**src/rtl/lcd_sdram_pkg.sv**
```systemverilog
// Shared definitions for the LCD resize SDRAM burst scheduler: FSM state
// type, geometry constants and the frame-bank rotation helper.
package lcd_sdram_pkg;

   typedef enum logic [1:0] {
      IDLE = 2'd0,
      REQ  = 2'd1,
      XFER = 2'd2
   } state_t;

   localparam int BURST_LEN  = 256;
   localparam int FIFO_DEPTH = 1024;
   localparam int BANK_WORDS = 1048576;
   localparam int NUM_BANKS  = 3;
   localparam int ADDR_W     = 24;
   localparam int WR_URGENT  = 768;

   // Picks the only bank that is neither the newest complete frame nor the
   // bank the reader is currently scanning, so the writer never tears a frame.
   function automatic logic [1:0] next_wr_bank(input logic [1:0] latest,
                                                input logic [1:0] rd_bank);
      logic [1:0] pick;
      pick = 2'd0;
      for (int b = NUM_BANKS - 1; b >= 0; b--) begin
         if ((2'(b) != latest) && (2'(b) != rd_bank)) begin
            pick = 2'(b);
         end
      end
      return pick;
   endfunction

endpackage

```
**src/rtl/lcd_bank_mgr.sv**
```systemverilog
// Triple-buffer bank manager: tracks the bank being written, the bank being
// read and the newest complete frame, and rotates them on frame events.
module lcd_bank_mgr
   import lcd_sdram_pkg::*;
(
   input  logic       clk,
   input  logic       rst,
   input  logic       wr_frame_done_i,
   input  logic       rd_apply_i,
   output logic [1:0] wr_bank_o,
   output logic [1:0] rd_bank_o
);

   logic [1:0] wr_bank_q, wr_bank_d;
   logic [1:0] rd_bank_q, rd_bank_d;
   logic [1:0] latest_q,  latest_d;

   // Next-bank selection: a finished write frame becomes the newest frame,
   // and a new read frame always starts from the newest complete frame.
   always_comb begin
      wr_bank_d = wr_bank_q;
      rd_bank_d = rd_bank_q;
      latest_d  = latest_q;
      if (wr_frame_done_i) begin
         latest_d  = wr_bank_q;
         wr_bank_d = next_wr_bank(wr_bank_q, rd_bank_q);
      end
      if (rd_apply_i) begin
         rd_bank_d = latest_d;
      end
   end

   // Bank registers; before the first complete frame the reader gets bank 2,
   // which is stale but well defined.
   always_ff @(posedge clk) begin
      if (rst) begin
         wr_bank_q <= 2'd0;
         rd_bank_q <= 2'd1;
         latest_q  <= 2'd2;
      end else begin
         wr_bank_q <= wr_bank_d;
         rd_bank_q <= rd_bank_d;
         latest_q  <= latest_d;
      end
   end

   // The writer and the reader must never share a bank.
   always_ff @(posedge clk) begin
      if (!rst) begin
         assert (wr_bank_q != rd_bank_q);
      end
   end

   assign wr_bank_o = wr_bank_q;
   assign rd_bank_o = rd_bank_q;

endmodule

```
**src/rtl/lcd_sdram_burst_sched.sv**
```systemverilog
// SDRAM burst scheduler for the LCD resize path: arbitrates write-FIFO drain
// bursts against read-FIFO fill bursts, generates burst word addresses and
// drives the controller burst handshake.
module lcd_sdram_burst_sched
   import lcd_sdram_pkg::*;
#(
   parameter int BURST_LEN  = lcd_sdram_pkg::BURST_LEN,
   parameter int FIFO_DEPTH = lcd_sdram_pkg::FIFO_DEPTH,
   parameter int ADDR_W     = lcd_sdram_pkg::ADDR_W,
   parameter int BANK_WORDS = lcd_sdram_pkg::BANK_WORDS,
   parameter int WR_URGENT  = lcd_sdram_pkg::WR_URGENT
) (
   input  logic              clk,
   input  logic              rst,
   input  logic              cfg_valid_i,
   input  logic [19:0]       frame_words_i,
   input  logic              wr_frame_start_i,
   input  logic              rd_frame_start_i,
   input  logic [10:0]       wr_fifo_used_i,
   input  logic [10:0]       rd_fifo_used_i,
   output logic              burst_req_o,
   output logic              burst_wr_o,
   output logic [ADDR_W-1:0] burst_addr_o,
   input  logic              burst_ack_i,
   input  logic              burst_done_i,
   output logic [1:0]        wr_bank_o,
   output logic [1:0]        rd_bank_o,
   output logic              frame_drop_o,
   output logic              busy_o
);

   localparam int          CNT_W      = 20;
   localparam int          BANK_SHIFT = $clog2(BANK_WORDS);
   localparam logic [10:0] BURST_LVL  = 11'(BURST_LEN);
   localparam logic [10:0] URGENT_LVL = 11'(WR_URGENT);
   localparam logic [10:0] RD_LIMIT   = 11'(FIFO_DEPTH - BURST_LEN);
   localparam logic [CNT_W-1:0] CNT_STEP = CNT_W'(BURST_LEN);

   state_t state_q, state_d;
   logic   burst_req_q, burst_req_d;
   logic   burst_wr_q, burst_wr_d;
   logic [ADDR_W-1:0] burst_addr_q, burst_addr_d;
   logic [CNT_W-1:0]  wr_cnt_q, wr_cnt_d;
   logic [CNT_W-1:0]  rd_cnt_q, rd_cnt_d;
   logic   wr_active_q, wr_active_d;
   logic   rd_active_q, rd_active_d;
   logic   wr_pend_q, wr_pend_d;
   logic   rd_pend_q, rd_pend_d;
   logic   last_grant_wr_q, last_grant_wr_d;
   logic   frame_drop_q, frame_drop_d;

   logic   wr_ok, rd_ok, grant_wr, grant_rd;
   logic   wr_frame_done, rd_apply;
   logic [1:0] wr_bank, rd_bank;
   logic [1:0] sel_bank;
   logic [CNT_W-1:0] sel_cnt;
   logic [ADDR_W-1:0] grant_addr;

   lcd_bank_mgr u_bank_mgr (
      .clk             (clk),
      .rst             (rst),
      .wr_frame_done_i (wr_frame_done),
      .rd_apply_i      (rd_apply),
      .wr_bank_o       (wr_bank),
      .rd_bank_o       (rd_bank)
   );

   // Arbitration: an almost-full write FIFO wins outright, otherwise two
   // eligible sides take turns, otherwise the single eligible side wins.
   always_comb begin
      wr_ok = wr_active_q && cfg_valid_i && (wr_fifo_used_i >= BURST_LVL) &&
              (wr_cnt_q < frame_words_i);
      rd_ok = rd_active_q && cfg_valid_i && (rd_fifo_used_i <= RD_LIMIT) &&
              (rd_cnt_q < frame_words_i);
      grant_wr = wr_ok && ((wr_fifo_used_i >= URGENT_LVL) || !rd_ok || !last_grant_wr_q);
      grant_rd = rd_ok && !grant_wr;
      sel_bank = grant_wr ? wr_bank : rd_bank;
      sel_cnt  = grant_wr ? wr_cnt_q : rd_cnt_q;
      grant_addr = (ADDR_W'(sel_bank) << BANK_SHIFT) + ADDR_W'(sel_cnt);
   end

   // Burst FSM and frame bookkeeping; frame-start pulses are only acted on in
   // IDLE so an in-flight burst always runs to completion first. A pulse that
   // arrives while already idle is applied in that same cycle.
   always_comb begin
      state_d         = state_q;
      burst_req_d     = burst_req_q;
      burst_wr_d      = burst_wr_q;
      burst_addr_d    = burst_addr_q;
      wr_cnt_d        = wr_cnt_q;
      rd_cnt_d        = rd_cnt_q;
      wr_active_d     = wr_active_q;
      rd_active_d     = rd_active_q;
      last_grant_wr_d = last_grant_wr_q;
      frame_drop_d    = 1'b0;
      wr_pend_d       = wr_pend_q | wr_frame_start_i;
      rd_pend_d       = rd_pend_q | rd_frame_start_i;
      wr_frame_done   = 1'b0;
      rd_apply        = 1'b0;
      case (state_q)
         IDLE: begin
            if (wr_pend_d || rd_pend_d) begin
               if (wr_pend_d) begin
                  if (wr_active_q && (wr_cnt_q != '0) && (wr_cnt_q < frame_words_i)) begin
                     frame_drop_d = 1'b1;
                  end
                  wr_cnt_d    = '0;
                  wr_active_d = cfg_valid_i;
                  wr_pend_d   = 1'b0;
               end
               if (rd_pend_d) begin
                  rd_apply    = 1'b1;
                  rd_cnt_d    = '0;
                  rd_active_d = 1'b1;
                  rd_pend_d   = 1'b0;
               end
            end else if (grant_wr || grant_rd) begin
               state_d         = REQ;
               burst_req_d     = 1'b1;
               burst_wr_d      = grant_wr;
               burst_addr_d    = grant_addr;
               last_grant_wr_d = grant_wr;
            end
         end
         REQ: begin
            if (burst_ack_i) begin
               burst_req_d = 1'b0;
               state_d     = XFER;
            end
         end
         XFER: begin
            if (burst_done_i) begin
               state_d = IDLE;
               if (burst_wr_q) begin
                  wr_cnt_d = wr_cnt_q + CNT_STEP;
                  if (wr_cnt_d == frame_words_i) begin
                     wr_frame_done = 1'b1;
                     wr_active_d   = 1'b0;
                  end
               end else begin
                  rd_cnt_d = rd_cnt_q + CNT_STEP;
                  if (rd_cnt_d == frame_words_i) begin
                     rd_active_d = 1'b0;
                  end
               end
            end
         end
         default: begin
            state_d     = IDLE;
            burst_req_d = 1'b0;
         end
      endcase
   end

   // State registers; reset aborts any burst in flight.
   always_ff @(posedge clk) begin
      if (rst) begin
         state_q         <= IDLE;
         burst_req_q     <= 1'b0;
         burst_wr_q      <= 1'b0;
         burst_addr_q    <= '0;
         wr_cnt_q        <= '0;
         rd_cnt_q        <= '0;
         wr_active_q     <= 1'b0;
         rd_active_q     <= 1'b0;
         wr_pend_q       <= 1'b0;
         rd_pend_q       <= 1'b0;
         last_grant_wr_q <= 1'b0;
         frame_drop_q    <= 1'b0;
      end else begin
         state_q         <= state_d;
         burst_req_q     <= burst_req_d;
         burst_wr_q      <= burst_wr_d;
         burst_addr_q    <= burst_addr_d;
         wr_cnt_q        <= wr_cnt_d;
         rd_cnt_q        <= rd_cnt_d;
         wr_active_q     <= wr_active_d;
         rd_active_q     <= rd_active_d;
         wr_pend_q       <= wr_pend_d;
         rd_pend_q       <= rd_pend_d;
         last_grant_wr_q <= last_grant_wr_d;
         frame_drop_q    <= frame_drop_d;
      end
   end

   assign burst_req_o  = burst_req_q;
   assign burst_wr_o   = burst_wr_q;
   assign burst_addr_o = burst_addr_q;
   assign wr_bank_o    = wr_bank;
   assign rd_bank_o    = rd_bank;
   assign frame_drop_o = frame_drop_q;
   assign busy_o       = (state_q != IDLE);

endmodule

```
**config.mk**
```make
export PLATFORM = asap7
export DESIGN_NAME = lcd_sdram_burst_sched
export DESIGN_NICKNAME = d
export VERILOG_FILES = /design/src/rtl/lcd_sdram_pkg.sv /design/src/rtl/lcd_bank_mgr.sv /design/src/rtl/lcd_sdram_burst_sched.sv
export SDC_FILE = /design/constraint.sdc
export NUM_CORES = 1
export LEC_CHECK = 0
export BUFFER_PORTS_ARGS = -buffer_cell BUFx2_ASAP7_75t_R
export CORE_UTILIZATION = 59
export CORNER = TC
export CTS_BUF_LIST = BUFx4_ASAP7_75t_R
export DETAILED_ROUTE_END_ITERATION = 7
export GPL_TIMING_DRIVEN = 0
export PLACE_DENSITY = 0.84
export SETUP_SLACK_MARGIN = 20.0
export SYNTH_ARGS = -nofsm -noshare
export SYNTH_HDL_FRONTEND = slang
export SYNTH_SLANG_ARGS = --single-unit
```
**constraint.sdc**
```tcl
# times in ps, capacitances in fF
create_clock -name clk -period 440 [get_ports clk]
set_input_delay 22 -clock clk [delete_from_list [all_inputs] [get_ports clk]]
set_output_delay 22 -clock clk [all_outputs]
set_load 1 [all_outputs]
```
**asap7_excerpts/config.mk**
```make
# Excerpt of asap7/config.mk
# A value set with ?= is a default, which the design's own settings replace.
export DONT_USE_CELLS          = *x1p*_ASAP7* *xp*_ASAP7*
export DONT_USE_CELLS          += SDF* ICG*
export IO_PLACER_H             ?= M4
export IO_PLACER_V             ?= M5
export PLACE_DENSITY ?= 0.60
export MIN_ROUTING_LAYER       ?= M2
export MIN_CLK_ROUTING_LAYER   ?= M4
export MAX_ROUTING_LAYER       ?= M7
```
**asap7_excerpts/tech.lef**
```lef
# Excerpt of asap7/lef/asap7_tech_1x_201209.lef
LAYER M1
  TYPE ROUTING ;
  DIRECTION VERTICAL ;
  PITCH 0.036 ;
  WIDTH 0.018 ;
END M1
LAYER M2
  TYPE ROUTING ;
  DIRECTION HORIZONTAL ;
  WIDTH 0.018 ;
  PITCH 0.045 0.036 ;
END M2
LAYER M3
  TYPE ROUTING ;
  DIRECTION VERTICAL ;
  PITCH 0.036 ;
  WIDTH 0.018 ;
END M3
LAYER M4
  TYPE ROUTING ;
  DIRECTION HORIZONTAL ;
  PITCH 0.048 ;
  WIDTH 0.024 ;
END M4
LAYER M5
  TYPE ROUTING ;
  DIRECTION VERTICAL ;
  PITCH 0.048 ;
  WIDTH 0.024 ;
END M5
LAYER M6
  TYPE ROUTING ;
  DIRECTION HORIZONTAL ;
  PITCH 0.064 ;
  WIDTH 0.032 ;
END M6
LAYER M7
  TYPE ROUTING ;
  DIRECTION VERTICAL ;
  PITCH 0.064 ;
  WIDTH 0.032 ;
  TYPE ROUTING ;
  DIRECTION VERTICAL ;
END M7
# Excerpt of asap7/lef/asap7sc7p5t_28_R_1x_220121a.lef
SITE asap7sc7p5t
  CLASS CORE ;
  SIZE 0.054 BY 0.270 ;
END asap7sc7p5t
```
**asap7_excerpts/setRC.tcl**
```tcl
# Excerpt of asap7/setRC.tcl
# Resistance in kohm and capacitance in fF, per um of wire. Final timing uses extracted values instead.
set_layer_rc -layer M2 -resistance 4.62311E-02 -capacitance 1.84542E-01
set_layer_rc -layer M3 -resistance 3.63251E-02 -capacitance 1.53955E-01
set_layer_rc -layer M4 -resistance 2.03083E-02 -capacitance 1.89434E-01
set_layer_rc -layer M5 -resistance 1.93005E-02 -capacitance 1.71593E-01
set_layer_rc -layer M6 -resistance 1.18619E-02 -capacitance 1.76146E-01
set_layer_rc -layer M7 -resistance 1.25311E-02 -capacitance 1.47030E-01
set_wire_rc -signal -resistance 3.23151E-02 -capacitance 1.73323E-01
set_wire_rc -clock -resistance 5.13971E-02 -capacitance 1.44549E-01
```
**asap7_excerpts/cells.lib**
```liberty
/* An excerpt, not the whole library; the values are those that the flow read. It holds, for a
   selection of cell families, the type with the most total area after synthesis (run 1). Some cells
   of the worst setup path after layout (run 1) are included. Delay tables are given for some arcs
   of that path, cut to the rows and columns near its slews and loads. Of an arc's conditions, only
   those that set its delay on the path are kept. Further tables are examples, with their first few
   index points only. All files have the units and conditions of the first. Everything else is left
   out. */
/* asap7/lib/NLDM/asap7sc7p5t_INVBUF_RVT_TT_nldm_220122.lib.gz */
library (asap7sc7p5t_INVBUF_RVT_TT_nldm_211120) {
  delay_model : table_lookup;
  capacitive_load_unit (1,ff);
  leakage_power_unit : "1pW";
  time_unit : "1ps";
  voltage_unit : "1V";
  nom_temperature : 25;
  nom_voltage : 0.7;
  operating_conditions (PVT_0P7V_25C) {
    process : 1;
    temperature : 25;
    voltage : 0.7;
  }
  lu_table_template (delay_template_7x7_x1) {
    variable_1 : input_net_transition;
    variable_2 : total_output_net_capacitance;
  }
  cell (BUFx6f_ASAP7_75t_R) {
    area : 0.1458;
    pin (Y) {
      direction : output;
      function : "A";
      timing () {
        related_pin : "A";
        timing_sense : positive_unate;
        timing_type : combinational;
        cell_fall (delay_template_7x7_x1) {
          index_1 ("40, 80");
          index_2 ("5.76, 11.52, 23.04");
          values ( \
            "29.6023, 33.501, 40.2615", \
            "38.1133, 42.1747, 49.1103" \
          );
        }
      }
    }
    pin (A) {
      direction : input;
      capacitance : 1.20287;
      rise_capacitance : 1.20169;
      fall_capacitance : 1.20287;
    }
  }
}
/* asap7/lib/NLDM/asap7sc7p5t_OA_RVT_TT_nldm_211120.lib.gz */
library (asap7sc7p5t_OA_RVT_TT_nldm_211120) {
  lu_table_template (delay_template_7x7_x1) {
    variable_1 : input_net_transition;
    variable_2 : total_output_net_capacitance;
  }
  cell (OAI21x1_ASAP7_75t_R) {
    area : 0.11664;
    pin (Y) {
      direction : output;
      function : "(!A1 * !A2) + (!B)";
      timing () {
        related_pin : "A1";
        timing_sense : negative_unate;
        timing_type : combinational;
        cell_rise (delay_template_7x7_x1) {
          index_1 ("20, 40, 80, 160");
          index_2 ("2.88, 5.76, 11.52");
          values ( \
            "23.7343, 34.8714, 57.1136", \
            "30.292, 41.7025, 63.7443", \
            "39.9554, 54.438, 77.4349", \
            "53.0984, 72.1754, 102.44" \
          );
        }
      }
    }
    pin (A1) {
      direction : input;
      capacitance : 1.1124;
      rise_capacitance : 1.1124;
      fall_capacitance : 1.09705;
    }
    pin (A2) {
      direction : input;
      capacitance : 0.952497;
      rise_capacitance : 0.952497;
      fall_capacitance : 0.952422;
    }
    pin (B) {
      direction : input;
      capacitance : 1.25069;
      rise_capacitance : 1.24855;
      fall_capacitance : 1.25069;
    }
  }
}
/* asap7/lib/NLDM/asap7sc7p5t_SEQ_RVT_TT_nldm_220123.lib */
library (asap7sc7p5t_SEQ_RVT_TT_nldm_220123) {
  power_lut_template (passive_power_template_7x1) {
    variable_1 : input_transition_time;
  }
  cell (DFFHQNx1_ASAP7_75t_R) {
    area : 0.2916;
    leakage_power () {
      value : 229.737;
    }
    pin (QN) {
      direction : output;
      function : "IQN";
    }
    pin (CLK) {
      direction : input;
      capacitance : 0.474736;
      rise_capacitance : 0.474467;
      fall_capacitance : 0.474736;
      internal_power () {
        when : "(!D * !QN)";
        fall_power (passive_power_template_7x1) {
          index_1 ("5, 10");
          values ( \
            "0.573837, 0.570405" \
          );
        }
      }
    }
    pin (D) {
      direction : input;
      capacitance : 0.558822;
      rise_capacitance : 0.558822;
      fall_capacitance : 0.555706;
    }
    ff (IQN,IQNN) {
      clocked_on : "CLK";
      next_state : "!D";
    }
  }
}
/* asap7/lib/NLDM/asap7sc7p5t_SIMPLE_RVT_TT_nldm_211120.lib.gz */
library (asap7sc7p5t_SIMPLE_RVT_TT_nldm_211120) {
  lu_table_template (delay_template_7x7_x1) {
    variable_1 : input_net_transition;
    variable_2 : total_output_net_capacitance;
  }
  power_lut_template (power_template_7x7_x1) {
    variable_1 : input_transition_time;
    variable_2 : total_output_net_capacitance;
  }
  cell (AND2x2_ASAP7_75t_R) {
    area : 0.08748;
    leakage_power () {
      value : 149.786;
    }
    pin (Y) {
      direction : output;
      function : "(A * B)";
    }
    pin (A) {
      direction : input;
      capacitance : 0.483326;
      rise_capacitance : 0.483326;
      fall_capacitance : 0.470103;
    }
    pin (B) {
      direction : input;
      capacitance : 0.526322;
      rise_capacitance : 0.526025;
      fall_capacitance : 0.526322;
    }
  }
  cell (AND4x1_ASAP7_75t_R) {
    area : 0.10206;
    pin (Y) {
      direction : output;
      function : "(A * B * C * D)";
      timing () {
        related_pin : "A";
        timing_sense : positive_unate;
        timing_type : combinational;
        cell_rise (delay_template_7x7_x1) {
          index_1 ("20, 40");
          index_2 ("0.72, 1.44, 2.88");
          values ( \
            "30.1695, 34.3027, 41.2806", \
            "35.3455, 39.5415, 46.5247" \
          );
        }
      }
    }
    pin (A) {
      direction : input;
      capacitance : 0.59462;
      rise_capacitance : 0.593463;
      fall_capacitance : 0.59462;
    }
    pin (B) {
      direction : input;
      capacitance : 0.552521;
      rise_capacitance : 0.552521;
      fall_capacitance : 0.541169;
    }
    pin (C) {
      direction : input;
      capacitance : 0.549304;
      rise_capacitance : 0.549304;
      fall_capacitance : 0.53609;
    }
    pin (D) {
      direction : input;
      capacitance : 0.567779;
      rise_capacitance : 0.567779;
      fall_capacitance : 0.554802;
    }
  }
  cell (NAND2x2_ASAP7_75t_R) {
    area : 0.1458;
    pin (Y) {
      direction : output;
      function : "(!A) + (!B)";
      timing () {
        related_pin : "B";
        timing_sense : negative_unate;
        timing_type : combinational;
        cell_fall (delay_template_7x7_x1) {
          index_1 ("40, 80");
          index_2 ("5.76, 11.52, 23.04");
          values ( \
            "23.338, 32.9277, 49.4609", \
            "30.1308, 43.3229, 62.8955" \
          );
        }
      }
    }
    pin (A) {
      direction : input;
      capacitance : 1.92205;
      rise_capacitance : 1.92205;
      fall_capacitance : 1.84754;
    }
    pin (B) {
      direction : input;
      capacitance : 2.03952;
      rise_capacitance : 2.03814;
      fall_capacitance : 2.03952;
    }
  }
  cell (NOR2x1_ASAP7_75t_R) {
    area : 0.08748;
    pin (Y) {
      direction : output;
      function : "(!A * !B)";
      timing () {
        related_pin : "B";
        timing_sense : negative_unate;
        timing_type : combinational;
        cell_fall (delay_template_7x7_x1) {
          index_1 ("5, 10, 20");
          index_2 ("1.44, 2.88, 5.76, 11.52");
          values ( \
            "9.9339, 14.7059, 24.0768, 42.7838", \
            "11.5417, 16.4448, 25.7787, 44.5342", \
            "14.8341, 19.867, 29.299, 48.0189" \
          );
        }
      }
    }
    pin (A) {
      direction : input;
      capacitance : 1.00136;
      rise_capacitance : 0.963743;
      fall_capacitance : 1.00136;
    }
    pin (B) {
      direction : input;
      capacitance : 1.01718;
      rise_capacitance : 1.01718;
      fall_capacitance : 1.01471;
    }
  }
  cell (XOR2x2_ASAP7_75t_R) {
    area : 0.16038;
    leakage_power () {
      value : 239.295;
    }
    pin (Y) {
      direction : output;
      function : "(A * !B) + (!A * B)";
      timing () {
        related_pin : "A";
        timing_sense : negative_unate;
        timing_type : combinational;
        when : "B";
        cell_rise (delay_template_7x7_x1) {
          index_1 ("40, 80");
          index_2 ("2.88, 5.76");
          values ( \
            "46.0374, 52.5525", \
            "53.4988, 60.0022" \
          );
        }
      }
      internal_power () {
        related_pin : "B";
        when : "!A";
        rise_power (power_template_7x7_x1) {
          index_1 ("5, 10, 20");
          index_2 ("1.44, 2.88");
          values ( \
            "0.198059, 0.204253", \
            "0.195256, 0.201792", \
            "0.192468, 0.198288" \
          );
        }
      }
    }
    pin (A) {
      direction : input;
      capacitance : 0.920837;
      rise_capacitance : 0.839147;
      fall_capacitance : 0.920837;
    }
    pin (B) {
      direction : input;
      capacitance : 0.972031;
      rise_capacitance : 0.972031;
      fall_capacitance : 0.964337;
    }
  }
}
```
**Yosys cells after proc, flatten, opt, wreduce, memory -nomap -nowiden**

Index checks and enable logic that the tools add are counted.

- Equality and inequality tests: 19
- Multiplexer cells: 49
- Bitwise operators: 6
- Add/sub/neg operators: 3
- Reduce and logical (&&, ||, !) cells: 34
- Magnitude comparators: 5

Operators with widths:

| cell | count |
|---|---|
| two-way mux 20 bit | 9 |
| one-hot mux 20 bit (2 select lines) | 2 |
| adder 20 x 9 -> 20 bit, second input constant | 2 |
| == test 20 bit | 2 |
| less-than comparator 20 bit | 2 |
| two-way mux 1 bit | 25 |
| adder 22 x 20 -> 23 bit | 1 |
| != test 2 bit, second input constant | 11 |
| nonzero test 20 bit | 1 |
| two-way mux 2 bit | 9 |
| logical AND 1 bit | 13 |
| AND reduction 6 bit | 2 |
| >= comparator 11 x 10 -> 1 bit, second input constant | 1 |
| >= comparator 11 x 9 -> 1 bit, second input constant | 1 |
| <= comparator 11 x 10 -> 1 bit, second input constant | 1 |
| AND reduction 5 bit | 2 |
| AND reduction 4 bit | 2 |
| nonzero test 2 bit | 4 |
| one-hot mux 2 bit (3 select lines) | 1 |
| logical OR 1 bit | 4 |
| != test 1 x 2 -> 1 bit, first input constant | 2 |
| != test 2 bit, first input constant | 2 |
| inverter 1 bit | 4 |
| one-hot mux 1 bit (2 select lines) | 2 |
| other kinds (8) | 11 |

- Input port bits: 49
- Output and inout bits: 32
- Flip-flop bits (word level): 79
- Word-level logic and storage cells: 130

**Longest topological paths before layout**

Gate-level depths: netlist (run 1).

- Depth after elaboration: 13
- Mapped depth: 11

**Hierarchy**

Synthesis (run 1) repeated with hierarchy kept, for this count alone.

- Cell total of the unflattened synthesis: 537
- Area total of the unflattened synthesis: 64.896 µm²

Modules (own cells, without submodules):

| module | area an instance (µm²) | cells each | instances | sequential area each (µm²) |
|---|---|---|---|---|
| lcd_sdram_burst_sched | 60.959 | 506 | 1 | 13.705 |
| lcd_bank_mgr | 3.937 | 31 | 1 | 1.750 |

**Worst setup path after synthesis (run 1)**

Ideal clock, no wire load.

- Kind: register -> register
- Start: register rd_cnt_q[10]
- End: register rd_active_q
- Path buffers: 1
- Data arrival time: 352.0 ps
- Clock period less this slack: 373.5 ps
- Setup slack: 66.5 ps
- Setup time: 21.5 ps
- Stages on the path, launching flop included: 10
- Data required time: 418.5 ps
- Cells stage by stage: DFFHQNx1 -> OR4x2 -> OR3x1 -> BUFx6f -> OR3x2 -> OR3x2 -> XOR2x2 -> AO21x1 -> AO21x1 -> AOI221x1

- Word-level cells in the longest chain between the ends: 4

RTL lines:

| what | RTL line | source |
|---|---|---|
| from (decl) | lcd_sdram_burst_sched.sv:44 | `logic [CNT_W-1:0] rd_cnt_q, rd_cnt_d;` |
| from (signal assigned) | lcd_sdram_burst_sched.sv:176 | `rd_cnt_q <= rd_cnt_d;` |
| adder 20 x 9 -> 20 bit | lcd_sdram_burst_sched.sv:141 | `rd_cnt_d = rd_cnt_q + CNT_STEP;` |
| == test 20 bit | lcd_sdram_burst_sched.sv:142 | `if (rd_cnt_d == frame_words_i) begin` |
| != test 2 bit (no line) | n/a |  |
| AND reduction 6 bit (no line) | n/a |  |
| to (signal assigned) | lcd_sdram_burst_sched.sv:178 | `rd_active_q <= rd_active_d;` |
| to (decl) | lcd_sdram_burst_sched.sv:46 | `logic rd_active_q, rd_active_d;` |

Every way passes these cells.
A chain may end at the register's enable or synchronous reset.

**Worst setup path in the final report (run 1)**

- Start: register wr_cnt_q[18]
- End: register burst_addr_q[18] (netlist: burst_addr_o[18])

- Word-level cells in the longest chain between the ends: 7
- Elaborated cells on any way between the ends: 9
- Classes of those cells: 1 x add/sub; 1 x order compare; 1 x mux; 6 x reduce/logical

RTL lines:

| what | RTL line | source |
|---|---|---|
| from (decl) | lcd_sdram_burst_sched.sv:43 | `logic [CNT_W-1:0] wr_cnt_q, wr_cnt_d;` |
| from (signal assigned) | lcd_sdram_burst_sched.sv:175 | `wr_cnt_q <= wr_cnt_d;` |
| parallel branches: the longest is 7 deep, another holds adder 22 x 20 -> 23 bit | n/a |  |
| to (signal assigned) | lcd_sdram_burst_sched.sv:174 | `burst_addr_q <= burst_addr_d;` |
| to (decl) | lcd_sdram_burst_sched.sv:42 | `logic [ADDR_W-1:0] burst_addr_q, burst_addr_d;` |

Parallel ways; which one is timed is not known.

**Use of the excerpt's cells after synthesis (run 1)**

Instances and area:

| cell | count | area (µm²) |
|---|---|---|
| DFFHQNx1 | 53 | 15.455 |
| XOR2x2 | 25 | 4.010 |
| AND2x2 | 36 | 3.149 |
| NOR2x1 | 22 | 1.925 |
| OAI21x1 | 12 | 1.400 |
| BUFx6f | 6 | 0.875 |
| AND4x1 | 8 | 0.816 |
| NAND2x2 | 1 | 0.146 |
| other types (36) | 331 | 33.155 |
| total | 494 | 60.930 |

**Slew, load and delay along the final worst setup path (run 1)**

With extracted wires. A load is pins plus wire; the timer also models wire resistance, so a delay can differ from the table's value at that load.

- Kind: register -> register
- Clock arrival at the launching flip-flop: 58.9 ps

Arc by arc:

| cell | timing arc | transitions | wire delay to the input (ps) | input slew (ps) | output load (fF) | cell delay (ps) | arrival at the output (ps) |
|---|---|---|---|---|---|---|---|
| DFFHQNx1 | CLK to QN | rise to fall | 0.0 | 28.9 | 6.20 | 80.1 | 139.0 |
| XOR2x2 | A to Y | fall to rise | 1.0 | 58.0 | 4.08 | 51.9 | 191.9 |
| AND4x1 | A to Y | rise to rise | 0.4 | 25.2 | 1.53 | 36.0 | 228.3 |
| OA211x2 | C to Y | rise to rise | 0.3 | 21.8 | 0.87 | 28.8 | 257.4 |
| AO211x2 | A2 to Y | rise to rise | 0.0 | 11.7 | 2.80 | 31.7 | 289.2 |
| NOR2x1 | B to Y | rise to fall | 0.4 | 19.2 | 5.62 | 27.9 | 317.6 |
| OAI21x1 | A1 to Y | fall to rise | 0.4 | 46.3 | 7.79 | 51.2 | 369.1 |
| NAND2x2 | B to Y | rise to fall | 0.7 | 79.3 | 6.71 | 31.8 | 401.7 |
| BUFx6f | A to Y | fall to fall | 0.6 | 40.9 | 13.07 | 34.0 | 436.2 |
| OAI22x1 | A2 to Y | fall to rise | 1.6 | 22.0 | 0.95 | 16.1 | 453.9 |

- Data arrival time: 454.0 ps
- Data required time: 486.6 ps
- Setup slack: 32.6 ps

==> results of run 1 <==
==> flip-flops by register name (all words and copies together) (netlist names), 2 cells and up <==
name / cells
burst_addr_o: 14
rd_cnt_q: 12
wr_cnt_q: 12
state_q: 2
u_bank_mgr.latest_q: 2
u_bank_mgr.rd_bank_o: 2
u_bank_mgr.wr_bank_o: 2
==> placed cells by master (no fill, tap or decap), types with 10 or more instances in the layout <==
master / Yosys / layout
BUFx2: 29 / 88
DFFHQNx1: 53 / 53
INVx1: 46 / 46
AND2x2: 36 / 36
OR3x1: 32 / 32
NAND2x1: 25 / 25
XOR2x2: 25 / 25
AO21x1: 23 / 23
NOR2x1: 22 / 22
OAI22x1: 21 / 21
OR2x2: 18 / 18
AO22x1: 18 / 18
AND3x1: 18 / 18
AOI21x1: 12 / 12
OAI21x1: 12 / 12
XNOR2x2: 12 / 12
OA21x2: 11 / 11
OR4x1: 10 / 10
TIELOx1: 1 / 10
==> cell type report <==
type                       instances  area (um2)  share of cell area
buffer                            46        4.24              0.0620
sequential                        53        15.5               0.226
inverter                          46        2.01              0.0294
clock inverter                     2       0.131             0.00192
timing repair buffer              59        4.30              0.0629
clock buffer                       5       0.510             0.00746
tap                               74        2.16              0.0315
tie                               10       0.437             0.00639
multi-input combinational        348        39.2               0.573
==> worst max-delay path, cell delays in order (launching register included) <==
cell	delay, ps
DFFHQNx1	80
XOR2x2	52
AND4x1	36
OA211x2	29
AO211x2	32
NOR2x1	28
OAI21x1	51
NAND2x2	32
BUFx6f	34
OAI22x1	16
==> power by group <==
part	switching [uW]	total [uW]	internal, uW
Combinational	25.4	50.1	24.7
Sequential	1.14	144	143
Clock	45.5	67.9	22.4
==> final timing paths <==
check,from,to,cells after the start
worst max register to register,wr_cnt_q[18]$_SDFFE_PP0P_,burst_addr_o[18]$_SDFFE_PP0P_,9
worst max-delay path,wr_cnt_q[18]$_SDFFE_PP0P_,burst_addr_o[18]$_SDFFE_PP0P_,9
worst min register to register,burst_addr_o[17]$_SDFFE_PP0P_,burst_addr_o[17]$_SDFFE_PP0P_,1
worst min-delay path,cfg_valid_i,wr_active_q$_SDFFE_PP0P_,3
==> logic make-up after synthesis <==
logic type | count (synthesis)
AND/OR/NAND/NOR | 181
AO/OA/AOI/OAI | 123
buffers and inverters | 92
flip-flops | 53
XOR/XNOR | 40
adder cells (fa/ha/maj) | 4
other | 1
==> through the flow <==
step | cells | total power (uW) | utilization | setup WS (ps)
after global placement | 628 | 198 | 0.666 | 40.0
after detailed placement | 628 | 199 | 0.666 | 35.6
final | 643 | 262 | 0.678 | 32.6
after global routing | 643 | 268 | 0.678 | 20.3
after CTS | 642 | 262 | 0.678 | 34.0
after floorplan | 503 | 188 | - | 66.5
==> layer usage <==
metal	share of wire	global-route usage
M7	0	0
M6	0	0
M5	0.018	0.0203
M4	0.11	0.0306
M3	0.49	0.214
M2	0.38	0.239
==> results.yml, run 1 <==
outcome:
  outcome: "completed"
synthesis:
  synth_comb_area_leader: "simple AND/OR/NAND/NOR gates"
  synth_top_area_cell: "DFFHQNx1"
  synth_cell_types: 44
  synth_compound_area_frac: 0.257
  ys_ff_latch: 53
  syn_avg_cell_area_um2: 0.123
  synthTopCellsByCount: "DFFHQNx1, INVx1, AND2x2"
  ys_warn_count: 1
  synth_area_leaders: "DFFHQNx1, XOR2x2, AND2x2"
  synthAdderAreaFrac: 0.00861
  yosysMostFrequentCell: "DFFHQNx1"
  yosysTopAreaCellShare: 0.254
  synth_cells: 494
  synth_xor_area_frac: 0.106
  seq_area_frac_synth: 0.254
  ys.flop_type: "DFFHQNx1"
  synthesis.area_um2: 60.9
  async_reset_ff_frac: 0
  yosys.area_share.simple: 0.271
die:
  rows: 37
  io_pins: 81
  die_area_um2: 148
  initial_core_util: 0.604
  core_um2: 101
  die_w_um: 12.2
  die_y_um: 12.2
timing:
  setup_viol: 0
  worst_slew_pin_slew_ps: 79.4
  slew_headroom: 0.752
  tns_ps: 0
  hold_violations: 0
  min_period_ps: 407
  drv_slew: 0
  final.period_utilization: 0.926
  fmax_ghz: 2.45
  whs_ps: 4.55
  grt_setup_unrepaired: "false"
  skew_ps: 3.99
clocking:
  insertion_delay_ps: 60
  root_buffer: "BUFx4"
  cts_max_path_buffers: 2
  cts_setup_buffers: 0
  cts_resized: 0
  clkTransAtPathRegs_ps: 29
  holdBufCountCts: 7
  htreeDepth: 2
  cts.sinks: 53
  cts_inserted_buffers: 5
  tritoncts: "done"
route:
  wl_um: 1250
  post_drt_wl_per_cell_um: 1.95
  drcViolationCount: 0
  m4_length_um: 142
  first_pass_iters: 3
  wl_m3_um: 608
  via_per_inst: 6.93
  ant_nets: 0
  drt_iter0_drc: 76
  wl_m2_um: 478
  vias: 4457
critical_path:
  worst_setup_path_end_kind: "flop"
  rrSetupSlack_ps: 33
  critPathMaxFanout: 10
  cp.required_ps: 487
  critPathArrivalTime_ps: 454
  cp-start-kind: "flop"
  path_class: "reg2reg"
global_route:
  first_global_vias: 4264
  grt_usage: 0.104
  grt_max_degree: 16
  grt_pass1_wl_um: 2030
  overflow: 0
final_layout:
  stdcell_area_um2: 68.4
  n_fill_cell: 525
  fin_nets: 618
  syn_to_final_growth_pct: 12.3
  drive_gt1_frac: 0.415
  antenna_cells: 0
worst_hold_path:
  hold_class: "in2reg"
pwr:
  p_per_area_nw_per_um2: 3830
  leakage_uw: 0.0636
  ir_worst_vdd_mv: 2.00
place:
  routabilityCongestion: 0.582
  dp_hpwl_um: 1010
  port_buffers: 51
  place_area_um2: 67.2
run:
  timing.max_cap.violations: 0
(Power assumes the default switching activity.)
==> inputs of run 2 (changes only) <==
--- a/config.mk
+++ b/config.mk
@@ -6,12 +6,11 @@
 export NUM_CORES = 1
 export LEC_CHECK = 0
 export BUFFER_PORTS_ARGS = -buffer_cell BUFx2_ASAP7_75t_R
-export CORE_UTILIZATION = 59
+export CORE_UTILIZATION = 58
 export CORNER = TC
-export CTS_BUF_LIST = BUFx4_ASAP7_75t_R
 export DETAILED_ROUTE_END_ITERATION = 7
 export GPL_TIMING_DRIVEN = 0
-export PLACE_DENSITY = 0.84
+export PLACE_DENSITY = 0.83
 export SETUP_SLACK_MARGIN = 20.0
 export SYNTH_ARGS = -nofsm -noshare
 export SYNTH_HDL_FRONTEND = slang
==> run 2 against run 1 <==
Clock power increased by 50%. Largest power group unchanged. Final cell count up 0.78%. Highest routed layer unchanged. Register-to-register slack about the same. Count of clock-buffer cells in the layout rose by 3. Sequential share of layout area shrank 0.25 points. Largest cell class unchanged. Die area up 1.4%. Critical endpoint is now burst_addr_o[10]$_SDFFE_PP0P_.
==> results.yml, run 2 (synthesized netlist as in run 1, its figures left out) <==
outcome:
  outcome: "completed"
global_route:
  first_global_vias: 4369
  overflow: 0
  grt_pass1_wl_um: 2080
  grt_max_degree: 17
  grt_usage: 0.105
critical_path:
  reg2reg_from: "rd_cnt_q[19]$_SDFFE_PP0P_"
  worst_setup_path_end_kind: "flop"
  critPathMaxFanout: 10
  path_class: "reg2reg"
  cp-start-kind: "flop"
  cp.required_ps: 490
  critPathArrivalTime_ps: 456
  cp-startpoint: "rd_cnt_q[19]$_SDFFE_PP0P_"
die:
  core_um2: 102
  die_area_um2: 150
  rows: 37
  die_y_um: 12.2
  io_pins: 81
  initial_core_util: 0.598
  die_w_um: 12.2
final_layout:
  stdcell_area_um2: 69.3
  final_cell_mix: "BUFx2, DFFHQNx1, INVx1"
  drive_gt1_frac: 0.423
  largest_reg_flops: 14
  fin_nets: 622
  n_fill_cell: 557
  syn_to_final_growth_pct: 13.8
  layout.cells.non_filler: 648
  antenna_cells: 0
  layout_commonest_cell: "BUFx2"
place:
  place_area_um2: 67.2
  routabilityCongestion: 0.585
  dp_hpwl_um: 1000
  dp.cells: 628
  port_buffers: 51
route:
  ant_nets: 0
  vias: 4609
  drcViolationCount: 0
  via_per_inst: 7.11
  drt_iter0_drc: 79
  first_pass_iters: 4
  wl_um: 1290
  post_drt_wl_per_cell_um: 1.98
worst_hold_path:
  worstHoldStart: "wr_frame_start_i"
  hold_class: "in2reg"
clocking:
  cts_max_path_buffers: 2
  tritoncts: "done"
  insertion_delay_ps: 63
  htreeDepth: 2
  clkTransAtPathRegs_ps: 50
  cts.sinks: 53
  root_buffer: "BUFx2"
  cts_inserted_buffers: 5
pwr:
  power.total_uw: 296
  leakage_uw: 0.0650
  ir_worst_vdd_mv: 2.08
  p_per_area_nw_per_um2: 4270
timing:
  setup_viol: 0
  min_period_ps: 406
  whs_ps: 4.12
  final.period_utilization: 0.923
  slew_headroom: 0.760
  grt_setup_unrepaired: "false"
  tns_ps: 0
  drv_slew: 0
  hold_violations: 0
  worst_slew_pin_slew_ps: 76.7
  fmax_ghz: 2.46
  skew_ps: 7.81
run:
  timing.max_cap.violations: 0
run 2: final cells by class:
cell class,instances,area (um2),area share
Tap cell,74,2.16,0.0311
Timing Repair Buffer,63,4.61,0.0665
Clock buffer,8,1.21,0.0175
Multi-Input combinational cell,348,39.2,0.565
Buffer,46,4.24,0.0612
Inverter,46,2.01,0.0290
Sequential cell,53,15.5,0.223
Tie cell,10,0.437,0.00631
run 2: what timing repair did:
| action | in CTS | in global routing |
|---|---|---|
| hold buffers | 10 | 1 |
| endpoints found under the hold margin | 11 | 1 |
| gates resized for setup | 0 | 2 |
| setup endpoints to repair | 0 | 10 |
| setup buffers | 0 | 1 |
run 2: metal layers:
layer / GRT usage / vias to the layer above / wire length, um
M2: 0.240 / 2452 / 476
M4: 0.0315 / 33 / 156
M3: 0.216 / 283 / 623
M5: 0.0232 / 0 / 29
M6: 0 / 0 / 0
M1: - / 1841 / -
M7: 0 / - / 0
run 2: report_power, final:
group | internal (uW) | leakage, uW | total (uW) | switching [uW]
clock | 53.1 | 0.00167 | 102 | 48.6
sequential | 142 | 0.0117 | 143 | 1.11
combinational | 25.1 | 0.0516 | 51.0 | 25.8
total | 221 | 0.0650 | 296 | 75.6
run 2: worst max-delay path, cell delays in order, from the launching register on:
cell and delay, ps:
DFFHQNx1 83, XNOR2x2 44, OR4x1 45, OR3x1 34, AOI221x1 17, AOI211x1 35
AO21x1 44, BUFx2 37, AO22x1 35, OAI22x1 16
run 2: final timing paths:
path	end	slack (ps)	cells after the start
min	wr_pend_q$_SDFF_PP0_	4	3
max	burst_addr_o[10]$_SDFFE_PP0P_	34	9
max reg2reg	burst_addr_o[10]$_SDFFE_PP0P_	34	9
min reg2reg	burst_addr_o[21]$_SDFFE_PP0P_	52	1
run 2: metrics by stage:
| stage | util | worst slack [ps] |
|---|---|---|
| 6_report | 0.680 | 33.9 |
| 3_5_place_dp | 0.659 | 37.8 |
| 5_1_grt | 0.680 | 22.2 |
| 3_3_place_gp | 0.659 | 40.9 |
| 4_1_cts | 0.678 | 28.0 |
| 2_1_floorplan | - | 66.5 |
